**config.mk**
```make
export PLATFORM = ihp-sg13g2
export DESIGN_NAME = instr_fetch_queue_flat
export DESIGN_NICKNAME = d
export VERILOG_FILES = /design/src/rtl/fetch_pkg.sv /design/src/rtl/instr_fetch_queue_if.sv /design/src/rtl/fetch_fifo.sv /design/src/rtl/instr_fetch_queue.sv /design/src/flat_wrapper.sv
export SDC_FILE = /design/constraint.sdc
export NUM_CORES = 1
export LEC_CHECK = 0
export BUFFER_PORTS_ARGS = -buffer_cell sg13g2_buf_2
export CORE_MARGIN = 20
export CORE_UTILIZATION = 44
export CTS_BUF_LIST = sg13g2_buf_4
export CTS_CLUSTER_DIAMETER = 30
export CTS_CLUSTER_SIZE = 6
export DETAILED_ROUTE_END_ITERATION = 16
export REMOVE_ABC_BUFFERS = 1
export SKIP_CTS_REPAIR_TIMING = 1
export SYNTH_ARGS = -nofsm -noshare
export SYNTH_HDL_FRONTEND = slang
export SYNTH_SLANG_ARGS = --single-unit
export TNS_END_PERCENT = 20
```
**constraint.sdc**
```tcl
create_clock -name clk -period 3.61 [get_ports clk]
set_input_delay 0.361 -clock clk [delete_from_list [all_inputs] [get_ports clk]]
set_output_delay 0.361 -clock clk [all_outputs]
set_load 0.02 [all_outputs]
```
**src/rtl/fetch_pkg.sv**
```systemverilog
// rtl/fetch_pkg.sv - shared types and constants for the instruction fetch queue
package fetch_pkg;

    localparam int          INSTR_W = 32;
    localparam int          PC_W    = 32;
    localparam logic [31:0] PC_INC  = 32'd4;

    typedef enum logic [1:0] {
        IDLE,
        REQ,
        DROP
    } fetch_state_t;

    typedef struct packed {
        logic [INSTR_W-1:0] inst;
        logic [PC_W-1:0]    pc;
    } fetch_entry_t;

endpackage

```
**src/rtl/instr_fetch_queue_if.sv**
```systemverilog
// rtl/instr_fetch_queue_if.sv - memory, redirect and decode-side signals of the fetch stage
interface instr_fetch_queue_if;
    import fetch_pkg::*;

    logic               mem_req;
    logic [PC_W-1:0]    mem_addr;
    logic               mem_ack;
    logic [INSTR_W-1:0] mem_rdata;
    logic               redirect;
    logic [PC_W-1:0]    redirect_pc;
    logic               inst_valid;
    logic [INSTR_W-1:0] inst;
    logic [PC_W-1:0]    inst_pc;
    logic               inst_ready;

    modport master (
        output mem_req, mem_addr, inst_valid, inst, inst_pc,
        input  mem_ack, mem_rdata, redirect, redirect_pc, inst_ready
    );

    modport slave (
        input  mem_req, mem_addr, inst_valid, inst, inst_pc,
        output mem_ack, mem_rdata, redirect, redirect_pc, inst_ready
    );

endinterface

```
**src/rtl/fetch_fifo.sv**
```systemverilog
// rtl/fetch_fifo.sv - first-word-fall-through queue of fetched {inst, pc} entries
module fetch_fifo
    import fetch_pkg::*;
#(
    parameter  int DEPTH = 4,
    localparam int PTR_W = $clog2(DEPTH),
    localparam int CNT_W = PTR_W + 1
) (
    input  logic             clk,
    input  logic             rst_n,
    input  logic             push,
    input  logic             pop,
    input  logic             flush,
    input  fetch_entry_t     wr_entry,
    output fetch_entry_t     head,
    output logic [CNT_W-1:0] count
);

    fetch_entry_t     mem_q [DEPTH];
    fetch_entry_t     mem_d [DEPTH];
    logic [PTR_W-1:0] wr_ptr_q, wr_ptr_d;
    logic [PTR_W-1:0] rd_ptr_q, rd_ptr_d;
    logic [CNT_W-1:0] count_q, count_d;
    logic             do_push, do_pop;

    always_comb begin
        do_pop   = pop && (count_q != '0);
        do_push  = push && ((count_q != CNT_W'(DEPTH)) || do_pop);
        mem_d    = mem_q;
        wr_ptr_d = wr_ptr_q;
        rd_ptr_d = rd_ptr_q;
        count_d  = count_q + CNT_W'(do_push) - CNT_W'(do_pop);
        if (do_push) begin
            mem_d[wr_ptr_q] = wr_entry;
            wr_ptr_d        = wr_ptr_q + PTR_W'(1);
        end
        if (do_pop) begin
            rd_ptr_d = rd_ptr_q + PTR_W'(1);
        end
        // A flush drops both the pending push and pop; storage contents are left stale.
        if (flush) begin
            mem_d    = mem_q;
            wr_ptr_d = '0;
            rd_ptr_d = '0;
            count_d  = '0;
        end
    end

    always_ff @(posedge clk or negedge rst_n) begin
        if (!rst_n) begin
            for (int i = 0; i < DEPTH; i++) begin
                mem_q[i] <= '0;
            end
            wr_ptr_q <= '0;
            rd_ptr_q <= '0;
            count_q  <= '0;
        end else begin
            mem_q    <= mem_d;
            wr_ptr_q <= wr_ptr_d;
            rd_ptr_q <= rd_ptr_d;
            count_q  <= count_d;
        end
    end

    assign head  = mem_q[rd_ptr_q];
    assign count = count_q;

endmodule

```
**src/rtl/instr_fetch_queue.sv**
```systemverilog
// rtl/instr_fetch_queue.sv - decoupled fetch stage: req/ack memory fetch FSM feeding a decode queue
module instr_fetch_queue
    import fetch_pkg::*;
#(
    parameter int          DEPTH    = 4,
    parameter logic [31:0] RESET_PC = 32'h0000_0000
) (
    input  logic                clk,
    input  logic                rst_n,
    instr_fetch_queue_if.master bus
);

    localparam int CNT_W = $clog2(DEPTH) + 1;

    fetch_state_t     state_q, state_d;
    logic [PC_W-1:0]  fetch_pc_q, fetch_pc_d;
    logic [PC_W-1:0]  stale_addr_q, stale_addr_d;
    logic [PC_W-1:0]  target_pc;
    logic [CNT_W-1:0] count;
    logic [CNT_W-1:0] count_next;
    logic             push, pop;
    fetch_entry_t     wr_entry, head;

    always_comb begin
        target_pc    = bus.redirect_pc & ~32'h3;
        pop          = bus.inst_valid && bus.inst_ready;
        push         = (state_q == REQ) && bus.mem_ack && !bus.redirect;
        count_next   = count + CNT_W'(push) - CNT_W'(pop);
        wr_entry     = '{inst: bus.mem_rdata, pc: fetch_pc_q};
        state_d      = state_q;
        fetch_pc_d   = fetch_pc_q;
        stale_addr_d = stale_addr_q;

        case (state_q)
            IDLE: begin
                if (!bus.redirect && (count < CNT_W'(DEPTH))) begin
                    state_d = REQ;
                end
            end
            REQ: begin
                if (bus.redirect) begin
                    // An unacked request must still be completed, so park its address in DROP.
                    if (bus.mem_ack) begin
                        state_d = IDLE;
                    end else begin
                        stale_addr_d = fetch_pc_q;
                        state_d      = DROP;
                    end
                end else if (bus.mem_ack) begin
                    state_d = (count_next < CNT_W'(DEPTH)) ? REQ : IDLE;
                end
            end
            DROP: begin
                if (bus.mem_ack) begin
                    state_d = bus.redirect ? IDLE : REQ;
                end
            end
            default: state_d = IDLE;
        endcase

        if (bus.redirect) begin
            fetch_pc_d = target_pc;
        end else if (push) begin
            fetch_pc_d = fetch_pc_q + PC_INC;
        end
    end

    always_ff @(posedge clk or negedge rst_n) begin
        if (!rst_n) begin
            state_q      <= IDLE;
            fetch_pc_q   <= {RESET_PC[31:2], 2'b00};
            stale_addr_q <= '0;
        end else begin
            state_q      <= state_d;
            fetch_pc_q   <= fetch_pc_d;
            stale_addr_q <= stale_addr_d;
        end
    end

    fetch_fifo #(.DEPTH(DEPTH)) u_fifo (
        .clk      (clk),
        .rst_n    (rst_n),
        .push     (push),
        .pop      (pop),
        .flush    (bus.redirect),
        .wr_entry (wr_entry),
        .head     (head),
        .count    (count)
    );

    assign bus.mem_req    = (state_q != IDLE);
    assign bus.mem_addr   = (state_q == DROP) ? stale_addr_q : fetch_pc_q;
    assign bus.inst_valid = (count != '0);
    assign bus.inst       = head.inst;
    assign bus.inst_pc    = head.pc;

endmodule

```
**src/flat_wrapper.sv**
```systemverilog
// flat-port wrapper written by rule: the top's interface ports become plain ports
module instr_fetch_queue_flat import fetch_pkg::*;
#(
    parameter int          DEPTH    = 4,
    parameter logic [31:0] RESET_PC = 32'h0000_0000
)
  (clk, rst_n, bus_mem_req, bus_mem_addr, bus_inst_valid, bus_inst, bus_inst_pc, bus_mem_ack, bus_mem_rdata, bus_redirect, bus_redirect_pc, bus_inst_ready);
  instr_fetch_queue_if bus_i ();
  input  logic clk;
  input  logic rst_n;
  output wire logic [$bits(bus_i.mem_req)-1:0] bus_mem_req;
  output wire logic [$bits(bus_i.mem_addr)-1:0] bus_mem_addr;
  output wire logic [$bits(bus_i.inst_valid)-1:0] bus_inst_valid;
  output wire logic [$bits(bus_i.inst)-1:0] bus_inst;
  output wire logic [$bits(bus_i.inst_pc)-1:0] bus_inst_pc;
  input wire logic [$bits(bus_i.mem_ack)-1:0] bus_mem_ack;
  input wire logic [$bits(bus_i.mem_rdata)-1:0] bus_mem_rdata;
  input wire logic [$bits(bus_i.redirect)-1:0] bus_redirect;
  input wire logic [$bits(bus_i.redirect_pc)-1:0] bus_redirect_pc;
  input wire logic [$bits(bus_i.inst_ready)-1:0] bus_inst_ready;
  assign bus_mem_req = bus_i.mem_req;
  assign bus_mem_addr = bus_i.mem_addr;
  assign bus_inst_valid = bus_i.inst_valid;
  assign bus_inst = bus_i.inst;
  assign bus_inst_pc = bus_i.inst_pc;
  assign bus_i.mem_ack = bus_mem_ack;
  assign bus_i.mem_rdata = bus_mem_rdata;
  assign bus_i.redirect = bus_redirect;
  assign bus_i.redirect_pc = bus_redirect_pc;
  assign bus_i.inst_ready = bus_inst_ready;
  instr_fetch_queue #(.DEPTH(DEPTH), .RESET_PC(RESET_PC)) u_core (.clk(clk), .rst_n(rst_n), .bus(bus_i));
endmodule
```
**ihp-sg13g2_excerpts/config.mk**
```make
# Excerpt of ihp-sg13g2/config.mk
# A value set with ?= is a default, which the design's own settings replace.
export DONT_USE_CELLS += \
sg13g2_lgcp_1 \
sg13g2_sighold \
sg13g2_slgcp_1 \
sg13g2_dfrbp_2
export CORE_MARGIN ?= 17.5
export PLACE_DENSITY ?= 0.65
export MIN_ROUTING_LAYER    ?= Metal2
export MAX_ROUTING_LAYER    ?= Metal5
```
**ihp-sg13g2_excerpts/tech.lef**
```lef
# Excerpt of ihp-sg13g2/lef/sg13g2_tech.lef
LAYER Metal1
  TYPE ROUTING ;
  DIRECTION HORIZONTAL ;
  PITCH 0.42 ;
  WIDTH 0.16 ;
END Metal1
LAYER Metal2
  TYPE ROUTING ;
  DIRECTION VERTICAL ;
  PITCH 0.48 ;
  WIDTH 0.20 ;
END Metal2
LAYER Metal3
  TYPE ROUTING ;
  DIRECTION HORIZONTAL ;
  PITCH 0.42 ;
  WIDTH 0.20 ;
END Metal3
LAYER Metal4
  TYPE ROUTING ;
  DIRECTION VERTICAL ;
  PITCH 0.48 ;
  WIDTH 0.20 ;
END Metal4
LAYER Metal5
  TYPE ROUTING ;
  DIRECTION HORIZONTAL ;
  PITCH 0.42 ;
  WIDTH 0.20 ;
END Metal5
# Excerpt of ihp-sg13g2/lef/sg13g2_stdcell.lef
SITE CoreSite
  CLASS CORE ;
  SIZE 0.48 BY 3.78 ;
END CoreSite
```
**ihp-sg13g2_excerpts/setRC.tcl**
```tcl
# Excerpt of ihp-sg13g2/setRC.tcl
# kohm/um and pF/um, for estimates until the routed wires are extracted.
set_layer_rc -layer Metal2 -resistance 2.53519E-03 -capacitance 1.69121E-04
set_layer_rc -layer Metal3 -resistance 1.54329E-03 -capacitance 1.82832E-04
set_layer_rc -layer Metal4 -resistance 6.31424E-04 -capacitance 1.66454E-04
set_layer_rc -layer Metal5 -resistance 6.84051E-04 -capacitance 8.57431E-05
set_wire_rc -signal -resistance 2.07259E-03 -capacitance 1.73072E-04
set_wire_rc -clock -resistance 2.48603E-03 -capacitance 1.44812E-04
```
**ihp-sg13g2_excerpts/cells.lib**
```liberty
/* Excerpt of the cell library that the flow read, with its values unchanged. It holds, for a
   selection of cell families, the type with the most total area after synthesis of run 1. It also
   covers part of the worst setup path after layout of run 1. Delay tables are given for some arcs
   of that path, cut to the rows and columns near its slews and loads. Where several tables fit an
   arc's edges, the slowest sets its delay; tables that set no delay on this path are left out.
   Further tables are examples, with their first few index points only. Everything else is left out.
   */
/* ihp-sg13g2/lib/sg13g2_stdcell_typ_1p20V_25C.lib */
library (sg13g2_stdcell_typ_1p20V_25C) {
  delay_model : table_lookup;
  capacitive_load_unit (1,pf);
  leakage_power_unit : "1pW";
  time_unit : "1ns";
  voltage_unit : "1V";
  nom_temperature : 25;
  nom_voltage : 1.2;
  operating_conditions (sg13g2_stdcell_typ_1p20V_25C) {
    process : 1;
    temperature : 25;
    voltage : 1.2;
  }
  power_lut_template (POWER_7x7ds1) {
    variable_1 : input_transition_time;
    variable_2 : total_output_net_capacitance;
  }
  lu_table_template (TIMING_DELAY_7x7ds1) {
    variable_1 : input_net_transition;
    variable_2 : total_output_net_capacitance;
  }
  power_lut_template (passive_POWER_7x1ds1) {
    variable_1 : input_transition_time;
  }
  cell (sg13g2_buf_1) {
    area : 7.2576;
    pin (X) {
      direction : "output";
      function : "A";
      timing () {
        related_pin : "A";
        timing_sense : positive_unate;
        timing_type : combinational;
        cell_rise (TIMING_DELAY_7x7ds1) {
          index_1 ("0.174, 0.3294, 0.6408");
          index_2 ("0.039, 0.0648, 0.108, 0.18");
          values ( \
            "0.214343, 0.286279, 0.406452, 0.606907", \
            "0.246186, 0.317797, 0.437829, 0.63809", \
            "0.292117, 0.363637, 0.483223, 0.683356" \
          );
        }
      }
    }
    pin (A) {
      direction : "input";
      capacitance : 0.00226339;
    }
  }
  cell (sg13g2_buf_2) {
    area : 9.072;
    pin (X) {
      direction : "output";
      function : "A";
      timing () {
        related_pin : "A";
        timing_sense : positive_unate;
        timing_type : combinational;
        cell_fall (TIMING_DELAY_7x7ds1) {
          index_1 ("0.0186, 0.0966");
          index_2 ("0.001, 0.0468");
          values ( \
            "0.0610477, 0.122568", \
            "0.0973287, 0.160149" \
          );
        }
      }
    }
    pin (A) {
      direction : "input";
      capacitance : 0.00261926;
    }
  }
  cell (sg13g2_buf_8) {
    area : 23.5872;
    cell_leakage_power : 692.69;
    pin (X) {
      direction : "output";
      function : "A";
    }
    pin (A) {
      direction : "input";
      capacitance : 0.00856578;
    }
  }
  cell (sg13g2_dfrbpq_1) {
    area : 48.9888;
    cell_leakage_power : 510.516;
    pin (Q) {
      direction : "output";
      function : "IQ";
      timing () {
        related_pin : "CLK";
        timing_sense : non_unate;
        timing_type : rising_edge;
        cell_rise (TIMING_DELAY_7x7ds1) {
          index_1 ("0.0186, 0.0966");
          index_2 ("0.039, 0.0648, 0.108");
          values ( \
            "0.264872, 0.336742, 0.456284", \
            "0.303134, 0.374646, 0.494267" \
          );
        }
      }
    }
    pin (CLK) {
      direction : "input";
      capacitance : 0.00276968;
      internal_power () {
        rise_power (passive_POWER_7x1ds1) {
          index_1 ("0.0186, 0.0966, 0.174");
          values ( \
            "0.0110468, 0.0106605, 0.0106869" \
          );
        }
      }
    }
    pin (D) {
      direction : "input";
      capacitance : 0.00141962;
    }
    pin (RESET_B) {
      direction : "input";
      capacitance : 0.00508666;
    }
    ff (IQ,IQN) {
      clear : "RESET_B'";
      clocked_on : "CLK";
      next_state : "D";
    }
  }
  cell (sg13g2_mux2_1) {
    area : 18.144;
    cell_leakage_power : 246.339;
    pin (X) {
      direction : "output";
      function : "(!S*A0)+(S*A1)";
      internal_power () {
        related_pin : "S";
        rise_power (POWER_7x7ds1) {
          index_1 ("0.0186, 0.0966");
          index_2 ("0.001, 0.0234");
          values ( \
            "0.00907677, 0.00945737", \
            "0.00898543, 0.00934673" \
          );
        }
      }
    }
    pin (A0) {
      direction : "input";
      capacitance : 0.00278055;
    }
    pin (A1) {
      direction : "input";
      capacitance : 0.00288461;
    }
    pin (S) {
      direction : "input";
      capacitance : 0.00505031;
    }
  }
  cell (sg13g2_mux4_1) {
    area : 38.1024;
    pin (X) {
      direction : "output";
      function : "(A0*(!S0*!S1))+(A1*(S0*!S1))+(A2*(!S0*S1))+(A3*(S0*S1))";
      timing () {
        related_pin : "S0";
        timing_sense : negative_unate;
        timing_type : combinational;
        when : "(A2 * !A3 * S1)";
        cell_fall (TIMING_DELAY_7x7ds1) {
          index_1 ("0.174, 0.3294, 0.6408, 1.263");
          index_2 ("0.001, 0.0234, 0.039");
          values ( \
            "0.259685, 0.3404, 0.380296", \
            "0.296848, 0.377372, 0.417106", \
            "0.352369, 0.433161, 0.472763", \
            "0.432988, 0.514317, 0.554269" \
          );
        }
      }
    }
    pin (A0) {
      direction : "input";
      capacitance : 0.0027824;
    }
    pin (A1) {
      direction : "input";
      capacitance : 0.00275974;
    }
    pin (A2) {
      direction : "input";
      capacitance : 0.00278105;
    }
    pin (A3) {
      direction : "input";
      capacitance : 0.00284281;
    }
    pin (S0) {
      direction : "input";
      capacitance : 0.00824878;
    }
    pin (S1) {
      direction : "input";
      capacitance : 0.00501805;
    }
  }
  cell (sg13g2_nand2_1) {
    area : 7.2576;
    cell_leakage_power : 81.2456;
    pin (Y) {
      direction : "output";
      function : "!(A*B)";
    }
    pin (A) {
      direction : "input";
      capacitance : 0.00288593;
    }
    pin (B) {
      direction : "input";
      capacitance : 0.00297812;
    }
  }
  cell (sg13g2_o21ai_1) {
    area : 9.072;
    cell_leakage_power : 126.64;
    pin (Y) {
      direction : "output";
      function : "!((A1+A2)*B1)";
    }
    pin (A1) {
      direction : "input";
      capacitance : 0.00337155;
    }
    pin (A2) {
      direction : "input";
      capacitance : 0.0033406;
    }
    pin (B1) {
      direction : "input";
      capacitance : 0.00320963;
    }
  }
}
```
---- Word level (Yosys, flattened, before mapping) ----
Cells that the tools add are included.
Widths: inputs -> output; s select.
cells by class
  add/sub/neg operators ................... 7
  $mul .................................... 0
  divide/modulo/power cells ............... 0
  order comparisons ....................... 5
  eq/ne operators ......................... 6
  shift-type cells ........................ 0
  mux-type cells .......................... 22
  bitwise gates (word level) .............. 4
  reduce and logical (&&, ||, !) cells .... 18
operators by type and width
  cell                   number
  $bwmux 256             1
  $mux 64                3
  $bmux 64 s2            1
  $demux 64 s2           1
  $mux 32                3
  $add 32x3->32 const B  1
  $mux 2                 9
  $reduce_bool 2->1      4
  $logic_and 1x1->1      7
  $add 3x1->3            2
  $ge 3x3->1 const B     2
  $lt 3x3->1 const B     2
  $ne 3x3->1 const B     2
  $not 2->3              2
  $pmux 2 s3             1
  $reduce_and 3->1       2
  $sub 3x1->3            2
  $add 2x1->2 const B    2
  $lt 3x1->1 const B     1
  $mux 3                 1
  $reduce_bool 3->1      1
  $eq 2x1->1 const B     1
  $eq 2x2->1 const B     1
  $logic_not 2->1        1
  7 further kinds        9
word-level totals
  flip-flop bits (word level) ............. 329
  latch bits .............................. 0
  memory bits (writable) .................. 0
  memory bits (read-only) ................. 0
  input bits .............................. 69
  output and inout port bits .............. 98
  word-level logic and storage cells ...... 76
  memories ................................ 0

---- Longest topological paths before layout ----
Gate-level depths: netlist of run 1.
  word-level depth ........................ 10
  gate-level depth with buffers ........... 9

---- Modules after synthesis ----
A second synthesis of run 1 with hierarchy kept.
second synthesis, totals
  cells, all modules ...................... 986
  area, all modules ....................... 27404.7 µm²
by module, submodules not included
  module             times used  cells each  area each (µm²)  sequential area each (µm²)
  fetch_fifo         1           677         21426.2          12884.1
  instr_fetch_queue  1           309         5978.4           3037.3

---- Least setup slack after synthesis of run 1 ----
No wires, ideal clock.
  path kind ............................... reg2out
  from .................................... register u_core.u_fifo.rd_ptr_q[0]
  to ...................................... output bus_inst[22]
  data arrival time ....................... 1008 ps
  slack ................................... 2241 ps
  cell stages (with the launch flop) ...... 4
  buffers on the path ..................... 2
  cell sequence ........................... dfrbpq_1 buf_2 buf_1 mux4_1
on the way
  longest elaborated chain between the ends .. 4
RTL lines
  what                                        RTL line            text
  from (decl)                                 fetch_fifo.sv:22    logic [PTR_W-1:0] rd_ptr_q, rd_ptr_d;
  from (signal assigned)                      fetch_fifo.sv:60    rd_ptr_q <= rd_ptr_d;
  $not 2->3 (not written as such)             fetch_fifo.sv:65    assign head = mem_q[rd_ptr_q];
  $bmux 64 s2                                 fetch_fifo.sv:65
  $mux 64 (not written as such) (2 in a row)  fetch_fifo.sv:65
  to (decl)                                   flat_wrapper.sv:14  output wire logic [$bits(bus_i.inst)-1:0] bus_inst;
Every way passes these cells. The select of a mux whose other input is x is not followed.

---- Final worst setup path of run 1 ----
  from .................................... register u_core.u_fifo.rd_ptr_q[0]
  to ...................................... output bus_inst_pc[5]
on the way
  longest elaborated chain between the ends .. 4
RTL lines
  what                                        RTL line            text
  $not 2->3 (not written as such)             fetch_fifo.sv:65
  $bmux 64 s2                                 fetch_fifo.sv:65
  $mux 64 (not written as such) (2 in a row)  fetch_fifo.sv:65
  to (decl)                                   flat_wrapper.sv:15  output wire logic [$bits(bus_i.inst_pc)-1:0] bus_inst_pc;
Every way passes these cells. The select of a mux whose other input is x is not followed.

---- The excerpt's cells in the synthesized netlist of run 1 ----
instances and area
  cell type         number  total area (µm²)
  dfrbpq_1          317     15529.4
  mux2_1            289     5243.6
  mux4_1            62      2362.3
  buf_8             24      566.1
  o21ai_1           48      435.5
  nand2_1           54      391.9
  buf_1             34      246.8
  buf_2             26      235.9
  other types (28)  158     1954.1
  all cells         1012    26965.6

---- Worst setup path after layout of run 1, arc by arc ----
Loads are pin plus wire capacitance. Wire resistance can move a delay away from a plain table lookup.
launch
  path kind ............................... reg2out
  launch clock arrival .................... 0.4255 ns
arcs
  cell type  timing arc  edge in and out  wire delay to the input (ns)  input transition (ns)  load capacitance (pF)  cell delay (ns)  output arrival (ns)
  dfrbpq_1   CLK to Q    rise to rise     0.0000                        0.0364                 0.0980                 0.4346           0.8601
  buf_1      A to X      rise to rise     0.0023                        0.3986                 0.0476                 0.2797           1.1421
  buf_1      A to X      rise to rise     0.0006                        0.1998                 0.1067                 0.4060           1.5486
  mux4_1     S0 to X     rise to fall     0.0008                        0.4362                 0.0147                 0.3649           1.9144
  buf_2      A to X      fall to fall     0.0003                        0.0819                 0.0238                 0.1214           2.0361
at the end point
  data arrival time ....................... 2.0364 ns
  data required time ...................... 3.2490 ns
  slack ................................... 1.2126 ns

==> results of run 1 <==
routing by layer:
metal | track usage, % | share of wire (%) | vias to the layer above | wire (um)
Metal5 | 0 | 0 | - | 0
Metal4 | 0 | 0.46 | 0 | 227
Metal3 | 14.2 | 49 | 68 | 24700
Metal2 | 17.9 | 50 | 4246 | 25000
Metal1 | - | - | 4697 | -
layout make-up:
| type | instances | area, um2 | share of cell area [%] |
|---|---|---|---|
| sequential | 317 | 15500 | 51.3 |
| timing repair buffer | 315 | 2590 | 8.56 |
| clock buffer | 113 | 1640 | 5.41 |
| multi-input combinational | 579 | 9960 | 32.9 |
| clock inverter | 62 | 477 | 1.58 |
| inverter | 13 | 70.8 | 0.234 |
| tie | 4 | 29.0 | 0.0958 |
tightest hold or removal path, stage by stage:
cell     delay (ns)
buf_2          0.06
nand2_1        0.04
o21ai_1        0.04
sequential cells by signal (all words and copies together), names as in the netlist:
| register | count |
|---|---|
| u_core.fetch_pc_q | 30 |
| u_core.stale_addr_q | 30 |
| u_core.state_q | 2 |
| u_core.u_fifo.count | 3 |
| u_core.u_fifo.mem_q | 248 |
| u_core.u_fifo.rd_ptr_q | 2 |
| u_core.u_fifo.wr_ptr_q | 2 |
stage by stage:
step                std cells  hold WS, ns  worst slack (ns)  TNS [ns]
detailed placement       1228        0.278              1.03         0
finish                   1403       0.0825              1.21         0
global route             1403       0.0237              1.03         0
floorplan                 913        0.262            -0.633    -73.48
global placement         1228        0.271              1.14         0
CTS                      1403       0.0600              1.17         0
Yosys cell counts (12+ instances only):
cell / number / share of area (%)
dfrbpq_1: 317 / 58
mux2_1: 289 / 19
mux4_1: 62 / 8.8
nand2_1: 54 / 1.5
o21ai_1: 48 / 1.6
buf_1: 34 / 0.92
buf_2: 26 / 0.87
buf_8: 24 / 2.1
xor2_1: 16 / 0.86
buf_4: 14 / 0.75
nor2_1: 14 / 0.38
xnor2_1: 14 / 0.75
inv_1: 13 / 0.26
nand4_1: 13 / 0.52
nand3_1: 12 / 0.40
report_power, final:
group / internal [W] / switching [W]
sequential: 0.00538 / 0.000177
combinational: 0.000665 / 0.000557
clock: 0.00124 / 0.00107
total: 0.00728 / 0.00181
kinds of logic after synthesis:
family | count (synthesis) | synth area share, %
AOI/OAI and AO/OA | 56 | 1.94
xor gates and xnor gates | 30 | 1.61
buffers and inverters | 115 | 5.46
DFF | 317 | 57.6
muxes | 353 | 28.4
other | 1 | 0.0269
and+or+nand+nor | 140 | 5.01
final timing paths:
check | startpoint | to | slack (ns) | cells past startpoint
worst max register to register | u_core.state_q[0] | u_core.u_fifo.mem_q[37] | 1.31 | 6
worst min-delay path | bus_redirect_pc[12] | u_core.fetch_pc_q[12] | 0.08 | 3
max in group asynchronous | rst_n | u_core.u_fifo.mem_q[106] | 2.34 | 5
worst max-delay path | u_core.u_fifo.rd_ptr_q[0] | bus_inst_pc[5] | 1.21 | 4
worst min register to register | u_core.u_fifo.mem_q[16] | u_core.u_fifo.mem_q[16] | 0.29 | 2
min in group asynchronous | rst_n | u_core.stale_addr_q[4] | 0.15 | 1
cell usage in the layout (no fill, tap or decap), types with 23 or more instances in the layout:
cell        n
nand2_1    54
mux2_1    289
buf_2     165
buf_4     114
mux4_1     62
inv_1      34
buf_1     149
inv_2      23
dfrbpq_1  317
o21ai_1    48
==> results by group, run 1 <==
Synthesis
  – Seq cells post-synth: 317
  – Syn Inst Count: 1012
  – Cell Area, Synth: 27000 um2
  – Yosys cell types: 36
  – Mean post-synth cell area: 26.6 um2
  – Number of warnings issued by yosys: 1
  – Sequential cell area fraction in the yosys report: 57.6%
  – Ys flop type: dfrbpq_1

Clocking
  – Clock Path Buffers: 3
  – Reg clk slew, reported paths: 0.04 ns
  – CTS tree: done
  – Cts bufs inserted: 110
  – CTS root buf: buf_4
  – H-tree levels: 4
  – Clock sinks: 317
  – Worst-skew pair later-pin latency: 0.45 ns

Placement
  – DP HPWL: 36700 um
  – Area after DPL: 28200 um2
  – RD Place Congestion: 0.534
  – Port Buf Inserts: 160

Run
  – # Max-Cap Violations: 0

Routing
  – Final ANT Viol Nets: 0
  – DRC violations left: 0
  – Drt pass-1 iters: 4
  – Vias per cell: 6.42
  – Avg WL per Cell: 35.6 um
  – Total wire length: 49900 um
  – Starting DRC count in detailed routing: 323
  – Vias: 9011

Worst setup path
  – CP delay by family, top: buffers and inverters
  – WP data required: 3.25 ns
  – Worst endpoint data arrival time: 2.04 ns
  – Critical path buffer and inverter count: 3
  – Crit end category: output port
  – CP Cell Sequence: buf_1 -> buf_1 -> mux4_1 -> buf_2
  – Worst setup SP type: flip-flop
  – CP max stage cell: dfrbpq_1
  – CP dominant cell by count: buf_1
  – Critical Path Fanout Max: 8
  – Crit path kind: flip-flop to output port
  – Worst path max stage delay: 0.43 ns

Run status
  – Status: finished with violations
  – Failing checks: fanout limit

STA
  – Tcrit/Tclk final: 66.4%
  – Fin Clk Skew: 0.0252 ns
  – Max_slew headroom: 67.0%
  – FMAX: 417 MHz
  – Max-fanout violation count: 1
  – Hold Violations, Final: 0
  – Final Slew Violations: 0
  – Final setup fails: 0
  – Slew @ Worst Pin: 0.827 ns
  – Final Critical Period: 2.40 ns
  – RSZ-0062 raised after global routing: false

Floorplan
  – Core area: 59800 um2
  – Ports: 167
  – # rows: 64
  – Die width: 288 um
  – Die area: 82700 um2
  – Height of the die: 288 um
  – N_taps: 0
  – Initial core utilization: 45.1%

Cells and area
  – Area growth syn-to-layout: 12.3%
  – Post-layout util: 50.7%
  – Diode count: 0
  – Final Instance Area: 30300 um2
  – Nets: 1409
  – Fraction of layout cells with a size suffix above 1: 23.9%
  – Fillers: 3179

Global route
  – Largest net degree at the start of global routing: 17
  – Vias in the first global route: 10300
  – Global-route usage over all layers: 7.95%
  – Grt total ovfl: 0
  – First-pass GRT wire length: 76000 um
  – Initial antenna violation count: 0

Power and ir drop
  – Pwr Total: 0.00909 W
  – Worst vdd ir: 6.90 mV
  – Pwr dens: 300 nW/um2
  – Leak Pwr: 2040 nW

Min path
  – Worst hold-check path type: input port to flip-flop
(Power assumes the default switching activity.)
==> run 2, diff against run 1 <==
Clock period 3.61 ns to 2.32 ns, I/O delays scaled along.
==> run 2 against run 1 <==
  * The run still ends with fanout limit unresolved
  * Register-to-register slack got worse by 0.80 ns
  * Global-route usage down 0.080 points
  * Critical path depth did not move
  * Largest cell class unchanged
==> results by group, run 2 (same netlist as run 1, synthesis figures left out) <==
Run status
  – Status: finished with violations (unchanged)
  – Failing checks: fanout limit (unchanged)

Clocking
  – Cts bufs inserted: 103 (was 110)
  – CTS tree: done (unchanged)
  – Clock Path Buffers: 3 (unchanged)
  – CTS root buf: buf_4 (unchanged)
  – Worst-skew pair later-pin latency: 0.44 ns (was 0.45 ns)
  – Reg clk slew, reported paths: 0.04 ns (about the same)
  – H-tree levels: 4 (unchanged)
  – Clock sinks: 317 (unchanged)

Power and ir drop
  – Pwr dens: 451 nW/um2 (was 300 nW/um2)
  – Leak Pwr: 1990 nW (was 2040 nW)
  – Pwr Total: 0.0142 W (was 0.00909 W)
  – Worst vdd ir: 4.34 mV (was 6.90 mV)

Floorplan
  – Core area: 59800 um2 (unchanged)
  – Initial core utilization: 45.1% (unchanged)
  – Ports: 167 (unchanged)
  – Height of the die: 288 um (unchanged)
  – # rows: 64 (unchanged)
  – Die width: 288 um (unchanged)
  – Die area: 82700 um2 (unchanged)
  – N_taps: 0 (unchanged)

Routing
  – Drt pass-1 iters: 4 (unchanged)
  – Vias per cell: 6.18 (was 6.42)
  – DRC violations left: 0 (unchanged)
  – Wl on Metal2: 25400 um (was 25000 um)
  – Starting DRC count in detailed routing: 355 (was 323)
  – Routed Metal4 length: 210 um (was 227 um)
  – Avg WL per Cell: 33.7 um (was 35.6 um)
  – Vias: 9122 (was 9011)
  – DR WL Metal3: 24100 um (was 24700 um)
  – Final ANT Viol Nets: 0 (unchanged)
  – Total wire length: 49800 um (was 49900 um)

Cells and area
  – Diode count: 0 (unchanged)
  – Max FFs per register: 248 (unchanged)
  – Reg area: 15500 um2 (unchanged)
  – Top Registers: u_core.u_fifo.mem_q (248), u_core.fetch_pc_q (30), u_core.stale_addr_q (30) (unchanged)
  – Fillers: 3105 (was 3179)
  – Nets: 1480 (was 1409)
  – Most frequent cells in the layout: dfrbpq_1, mux2_1, buf_2 (unchanged)
  – Final Instance Area: 31500 um2 (was 30300 um2)
  – Fraction of layout cells with a size suffix above 1: 23.7% (was 23.9%)
  – Commonest non-fill, non-tap cell in the layout: dfrbpq_1 (unchanged)
  – Largest Register: u_core.u_fifo.mem_q (unchanged)
  – Multi-input gate area: 9960 um2 (unchanged)
  – Area growth syn-to-layout: 16.7% (was 12.3%)

STA
  – Final setup fails: 0 (unchanged)
  – Final Critical Period: 2.00 ns
  – Slew @ Worst Pin: 0.461 ns (was 0.827 ns)
  – Tcrit/Tclk final: 86.3%
  – RSZ-0062 raised after global routing: false (unchanged)
  – Hold Violations, Final: 0 (unchanged)
  – Final Slew Violations: 0 (unchanged)
  – Fin Clk Skew: 0.0231 ns (was 0.0252 ns)
  – Max_slew headroom: 81.6% (was 67.0%)
  – Setup TNS: 0 ns (unchanged)
  – Max-fanout violation count: 1 (unchanged)
  – FMAX: 499 MHz

Worst setup path
  – CP delay by family, top: buffers and inverters (unchanged)
  – Crit path kind: flip-flop to output port (unchanged)
  – Critical path buffer and inverter count: 3 (unchanged)
  – Worst endpoint data arrival time: 1.77 ns (was 2.04 ns)
  – CP dominant cell by count: buf_2 (was buf_1)
  – Worst setup SP type: flip-flop (unchanged)
  – CP Cell Sequence: buf_1 -> buf_2 -> mux4_1 -> buf_2 (was buf_1 -> buf_1 -> mux4_1 -> buf_2)
  – CP max stage cell: dfrbpq_1 (unchanged)
  – WP data required: 2.09 ns (was 3.25 ns)
  – Critical Path Fanout Max: 8 (unchanged)
  – Crit end category: output port (unchanged)
  – Worst path max stage delay: 0.39 ns (was 0.43 ns)

Placement
  – Port Buf Inserts: 160 (unchanged)
  – DP HPWL: 37100 um (was 36700 um)
  – RD Place Congestion: 0.536 (was 0.534)
  – Area after DPL: 28400 um2 (was 28200 um2)

Global route
  – Initial antenna violation count: 0 (unchanged)
  – Grt total ovfl: 0 (unchanged)
  – First-pass GRT wire length: 75200 um (was 76000 um)
  – Largest net degree at the start of global routing: 17 (unchanged)
  – Vias in the first global route: 10100 (was 10300)
  – Global-route usage over all layers: 7.87% (was 7.95%)

Run
  – # Max-Cap Violations: 0 (unchanged)

Min path
  – Worst hold-check path type: input port to flip-flop (unchanged)
-- run 2: where the power goes --
group,switching (W),internal (W),total (W)
Clock,0.00164,0.00193,0.00357
Combinational,0.000872,0.00109,0.00197
Sequential,0.000282,0.00836,0.00864
Total,0.00280,0.0114,0.0142
-- run 2: final timing paths --
check	startpoint	endpoint	slack [ns]	depth (start not counted)
max in group asynchronous	rst_n	u_core.u_fifo.mem_q[111]	1.46	5
worst max-delay path	u_core.u_fifo.rd_ptr_q[0]	bus_inst_pc[7]	0.32	4
min in group asynchronous	rst_n	u_core.u_fifo.mem_q[126]	0.26	2
worst min-delay path	bus_redirect_pc[7]	u_core.fetch_pc_q[7]	0.04	3
worst min register to register	u_core.u_fifo.mem_q[16]	u_core.u_fifo.mem_q[16]	0.29	2
worst max register to register	u_core.fetch_pc_q[4]	u_core.fetch_pc_q[29]	0.51	6
-- run 2: metal layers --
metal | vias up | track usage (%) | part of all wire [%]
Metal3 | 32 | 14.0 | 48
Metal4 | 0 | 0 | 0.42
Metal1 | 4844 | - | -
Metal2 | 4246 | 17.8 | 51
Metal5 | - | 0 | 0
-- run 2: cell type report --
class                           count  share of cell area [%]
Sequential cell                   317                    49.4
Multi-Input combinational cell    579                    31.6
Timing Repair Buffer              393                    12.0
Clock buffer                      113                    5.21
Clock inverter                     58                    1.49
Inverter                           13                   0.225
Tie cell                            4                  0.0923
-- run 2: through the flow --
stage	std cells	setup WS [ns]	utilization (%)	hold slack [ns]
2_1_floorplan	913	-1.79	-	0.262
3_3_place_gp	1246	0.462	47.4	0.272
3_5_place_dp	1246	0.448	47.4	0.277
4_1_cts	1417	0.264	51.0	-0.0760
5_1_grt	1477	0.151	52.6	0.00772
6_report	1477	0.317	52.6	0.0376
-- run 2: worst register-to-register path, stage delays in order, from the launching register on --
cell	delay, ns
dfrbpq_1	0.29
nand3_1	0.36
or4_1	0.39
buf_1	0.19
nor4_2	0.18
xor2_1	0.16
mux2_1	0.11
==> run 3, diff against run 2 <==
Settings changed: CTS_BUF_LIST sg13g2_buf_4 to default.
==> run 3 against run 2 <==
  * The flow still finishes with violations (fanout limit)
  * Critical path depth stayed put
  * Global-route usage is 0.17 points higher
  * Count of clock-buffer cells in the layout rose by 19
  * Die area stayed put
  * Sequential share of layout area decreased by 4.4 points
  * Total power rose by 47%
  * Register-to-register slack gained 0.03 ns
  * Cell area grew 9.7%
  * Largest power group is now the clock network
  * Combinational power shrank 3%
  * Worst hold slack worse by 0.020 ns
==> results by group, run 3 (same netlist as run 1, synthesis figures left out) <==
Cells and area
  – Fillers: 2843 (was 3105)
  – Nets: 1440 (was 1480)
  – Fin cells: 1437 (was 1477)
  – Top Registers: u_core.u_fifo.mem_q (248), u_core.fetch_pc_q (30), u_core.stale_addr_q (30) (unchanged)
  – Final Instance Area: 34500 um2 (was 31500 um2)
  – Commonest non-fill, non-tap cell in the layout: dfrbpq_1 (unchanged)
  – Fraction of layout cells with a size suffix above 1: 24.4% (was 23.7%)
  – Largest Register: u_core.u_fifo.mem_q (unchanged)
  – Most frequent cells in the layout: dfrbpq_1, mux2_1, buf_2 (unchanged)
  – Area growth syn-to-layout: 28.0% (was 16.7%)
  – Max FFs per register: 248 (unchanged)
  – Diode count: 0 (unchanged)

Clocking
  – Clock Path Buffers: 3 (unchanged)
  – CTS tree: done (unchanged)
  – Reg clk slew, reported paths: 0.02 ns (was 0.04 ns)
  – Worst-skew pair later-pin latency: 0.40 ns (was 0.44 ns)
  – CTS root buf: buf_8 (was buf_4)
  – Clock sinks: 317 (unchanged)
  – Cts bufs inserted: 103 (unchanged)
  – H-tree levels: 4 (unchanged)

STA
  – FMAX: 513 MHz (was 499 MHz)
  – RSZ-0062 raised after global routing: false (unchanged)
  – Hold Violations, Final: 0 (unchanged)
  – Fin Hold WS: 0.0180 ns (was 0.0376 ns)
  – Fin Clk Skew: 0.0120 ns (was 0.0231 ns)
  – Tcrit/Tclk final: 84.1% (was 86.3%)
  – Final Slew Violations: 0 (unchanged)
  – Final setup fails: 0 (unchanged)
  – Max_slew headroom: 81.7% (was 81.6%)
  – Worst setup margin: 0.370 ns (was 0.317 ns)
  – Slew @ Worst Pin: 0.460 ns (was 0.461 ns)
  – Max-fanout violation count: 1 (unchanged)
  – Final Critical Period: 1.95 ns (was 2.00 ns)

Floorplan
  – Core area: 59800 um2 (unchanged)
  – Ports: 167 (unchanged)
  – N_taps: 0 (unchanged)
  – Die area: 82700 um2 (unchanged)
  – # rows: 64 (unchanged)
  – Initial core utilization: 45.1% (unchanged)
  – Die width: 288 um (unchanged)
  – Height of the die: 288 um (unchanged)

Routing
  – Vias per cell: 6.29 (was 6.18)
  – DRC violations left: 0 (unchanged)
  – Final ANT Viol Nets: 0 (unchanged)
  – Total wire length: 50600 um (was 49800 um)
  – Vias: 9037 (was 9122)
  – Starting DRC count in detailed routing: 368 (was 355)
  – Avg WL per Cell: 35.2 um (was 33.7 um)
  – Drt pass-1 iters: 4 (unchanged)

Worst setup path
  – WP data required: 2.09 ns (about the same)
  – Reg2Reg Launch Point: u_core.state_q[1] (was u_core.fetch_pc_q[4])
  – Worst path max stage delay: 0.37 ns (was 0.39 ns)
  – CP Cell Sequence: buf_1 -> buf_2 -> mux4_1 -> buf_2 (unchanged)
  – CP max stage cell: dfrbpq_1 (unchanged)
  – FF-to-FF path depth: 7 (was 6)
  – CP dominant cell by count: buf_2 (unchanged)
  – Register-to-register setup slack: 0.54 ns (was 0.51 ns)
  – Worst setup SP type: flip-flop (unchanged)
  – Worst flop-to-flop path endpoint: u_core.u_fifo.mem_q[235] (was u_core.fetch_pc_q[29])
  – Crit path kind: flip-flop to output port (unchanged)
  – Crit end category: output port (unchanged)
  – Critical Path Fanout Max: 8 (unchanged)
  – Worst endpoint data arrival time: 1.72 ns (was 1.77 ns)

Placement
  – DP HPWL: 37100 um (unchanged)
  – Dpl cells: 1246 (unchanged)
  – Placement Setup Slack: 0.448 ns (unchanged)
  – RD Place Congestion: 0.536 (unchanged)
  – Area after DPL: 28400 um2 (unchanged)
  – Port Buf Inserts: 160 (unchanged)

Run status
  – Status: finished with violations (unchanged)
  – Failing checks: fanout limit (unchanged)

Global route
  – Grt total ovfl: 0 (unchanged)
  – Initial antenna violation count: 0 (unchanged)
  – Largest net degree at the start of global routing: 17 (unchanged)
  – Global-route usage over all layers: 8.04% (was 7.87%)
  – First-pass GRT wire length: 76600 um (was 75200 um)
  – Vias in the first global route: 10300 (was 10100)

Min path
  – Hold path cells: 2 (was 3)
  – Worst hold path endpoint: u_core.state_q[1] (was u_core.fetch_pc_q[7])
  – Worst hold-check path type: input port to flip-flop (unchanged)
  – HP Start: bus_mem_ack (was bus_redirect_pc[7])

Power and ir drop
  – Pwr Total: 0.0209 W (was 0.0142 W)
  – Pwr dens: 605 nW/um2 (was 451 nW/um2)
  – Worst vdd ir: 10.4 mV (was 4.34 mV)
  – Leak Pwr: 1910 nW (was 1990 nW)

Run
  – # Max-Cap Violations: 0 (unchanged)
run 3: cell count changes in the layout (fill, tap and decap cells not counted), sizes merged:
| cell | previous run | this run |
|---|---|---|
| dlygate4sd3 | 60 | 20 |
| buf | 446 | 465 |
| inv | 71 | 52 |
run 3: how the worst max path moves through the flow:
stage	start	endpoint	slack, ns	cells past startpoint
after floorplan	bus_mem_ack	u_core.u_fifo.mem_q[16]	-1.79	4
after global placement	bus_redirect	u_core.stale_addr_q[19]	0.46	7
after detailed placement	bus_mem_ack	u_core.u_fifo.mem_q[229]	0.45	8
after CTS	u_core.u_fifo.rd_ptr_q[0]	bus_inst_pc[24]	0.30	4
after global routing	u_core.state_q[1]	bus_mem_addr[18]	0.23	5
final	u_core.u_fifo.rd_ptr_q[0]	bus_inst_pc[30]	0.37	4
run 3: final cells by class:
cell class              instances  area [um2]  share of cell area, %
clock buffers                 132        5550                   16.1
inverters                      13        70.8                  0.205
clock inverters                39         263                  0.762
tie cells                       4        29.0                 0.0841
multi-input cells             579        9960                   28.9
flip-flops and latches        317       15500                   45.0
repair buffers                353        3110                   9.01
run 3: stage by stage:
step / utilization, % / TNS, ns
finish: 57.7 / 0
global route: 57.7 / 0
CTS: 57.2 / 0
detailed placement: 47.4 / 0
global placement: 47.4 / 0
floorplan: - / -293.18
run 3: routing by layer:
metal   wire length, um  global-route usage (%)  vias to the layer above
Metal5                0                       0                        -
Metal4              162                       0                        0
Metal3            24500                    14.3                       28
Metal2            25900                    18.3                     4244
Metal1                -                       -                     4765
run 3: worst max-delay path: cells and delay by family (launching register included):
kind,cells,cell delay (ns)
buffers and inverters,3,0.67
DFF,1,0.37
muxes,1,0.29
run 3: power breakdown:
part / internal (W) / switching (W) / total [W]
Combinational: 0.00106 / 0.000866 / 0.00192
Sequential: 0.00840 / 0.000288 / 0.00868
Clock: 0.00767 / 0.00259 / 0.0103
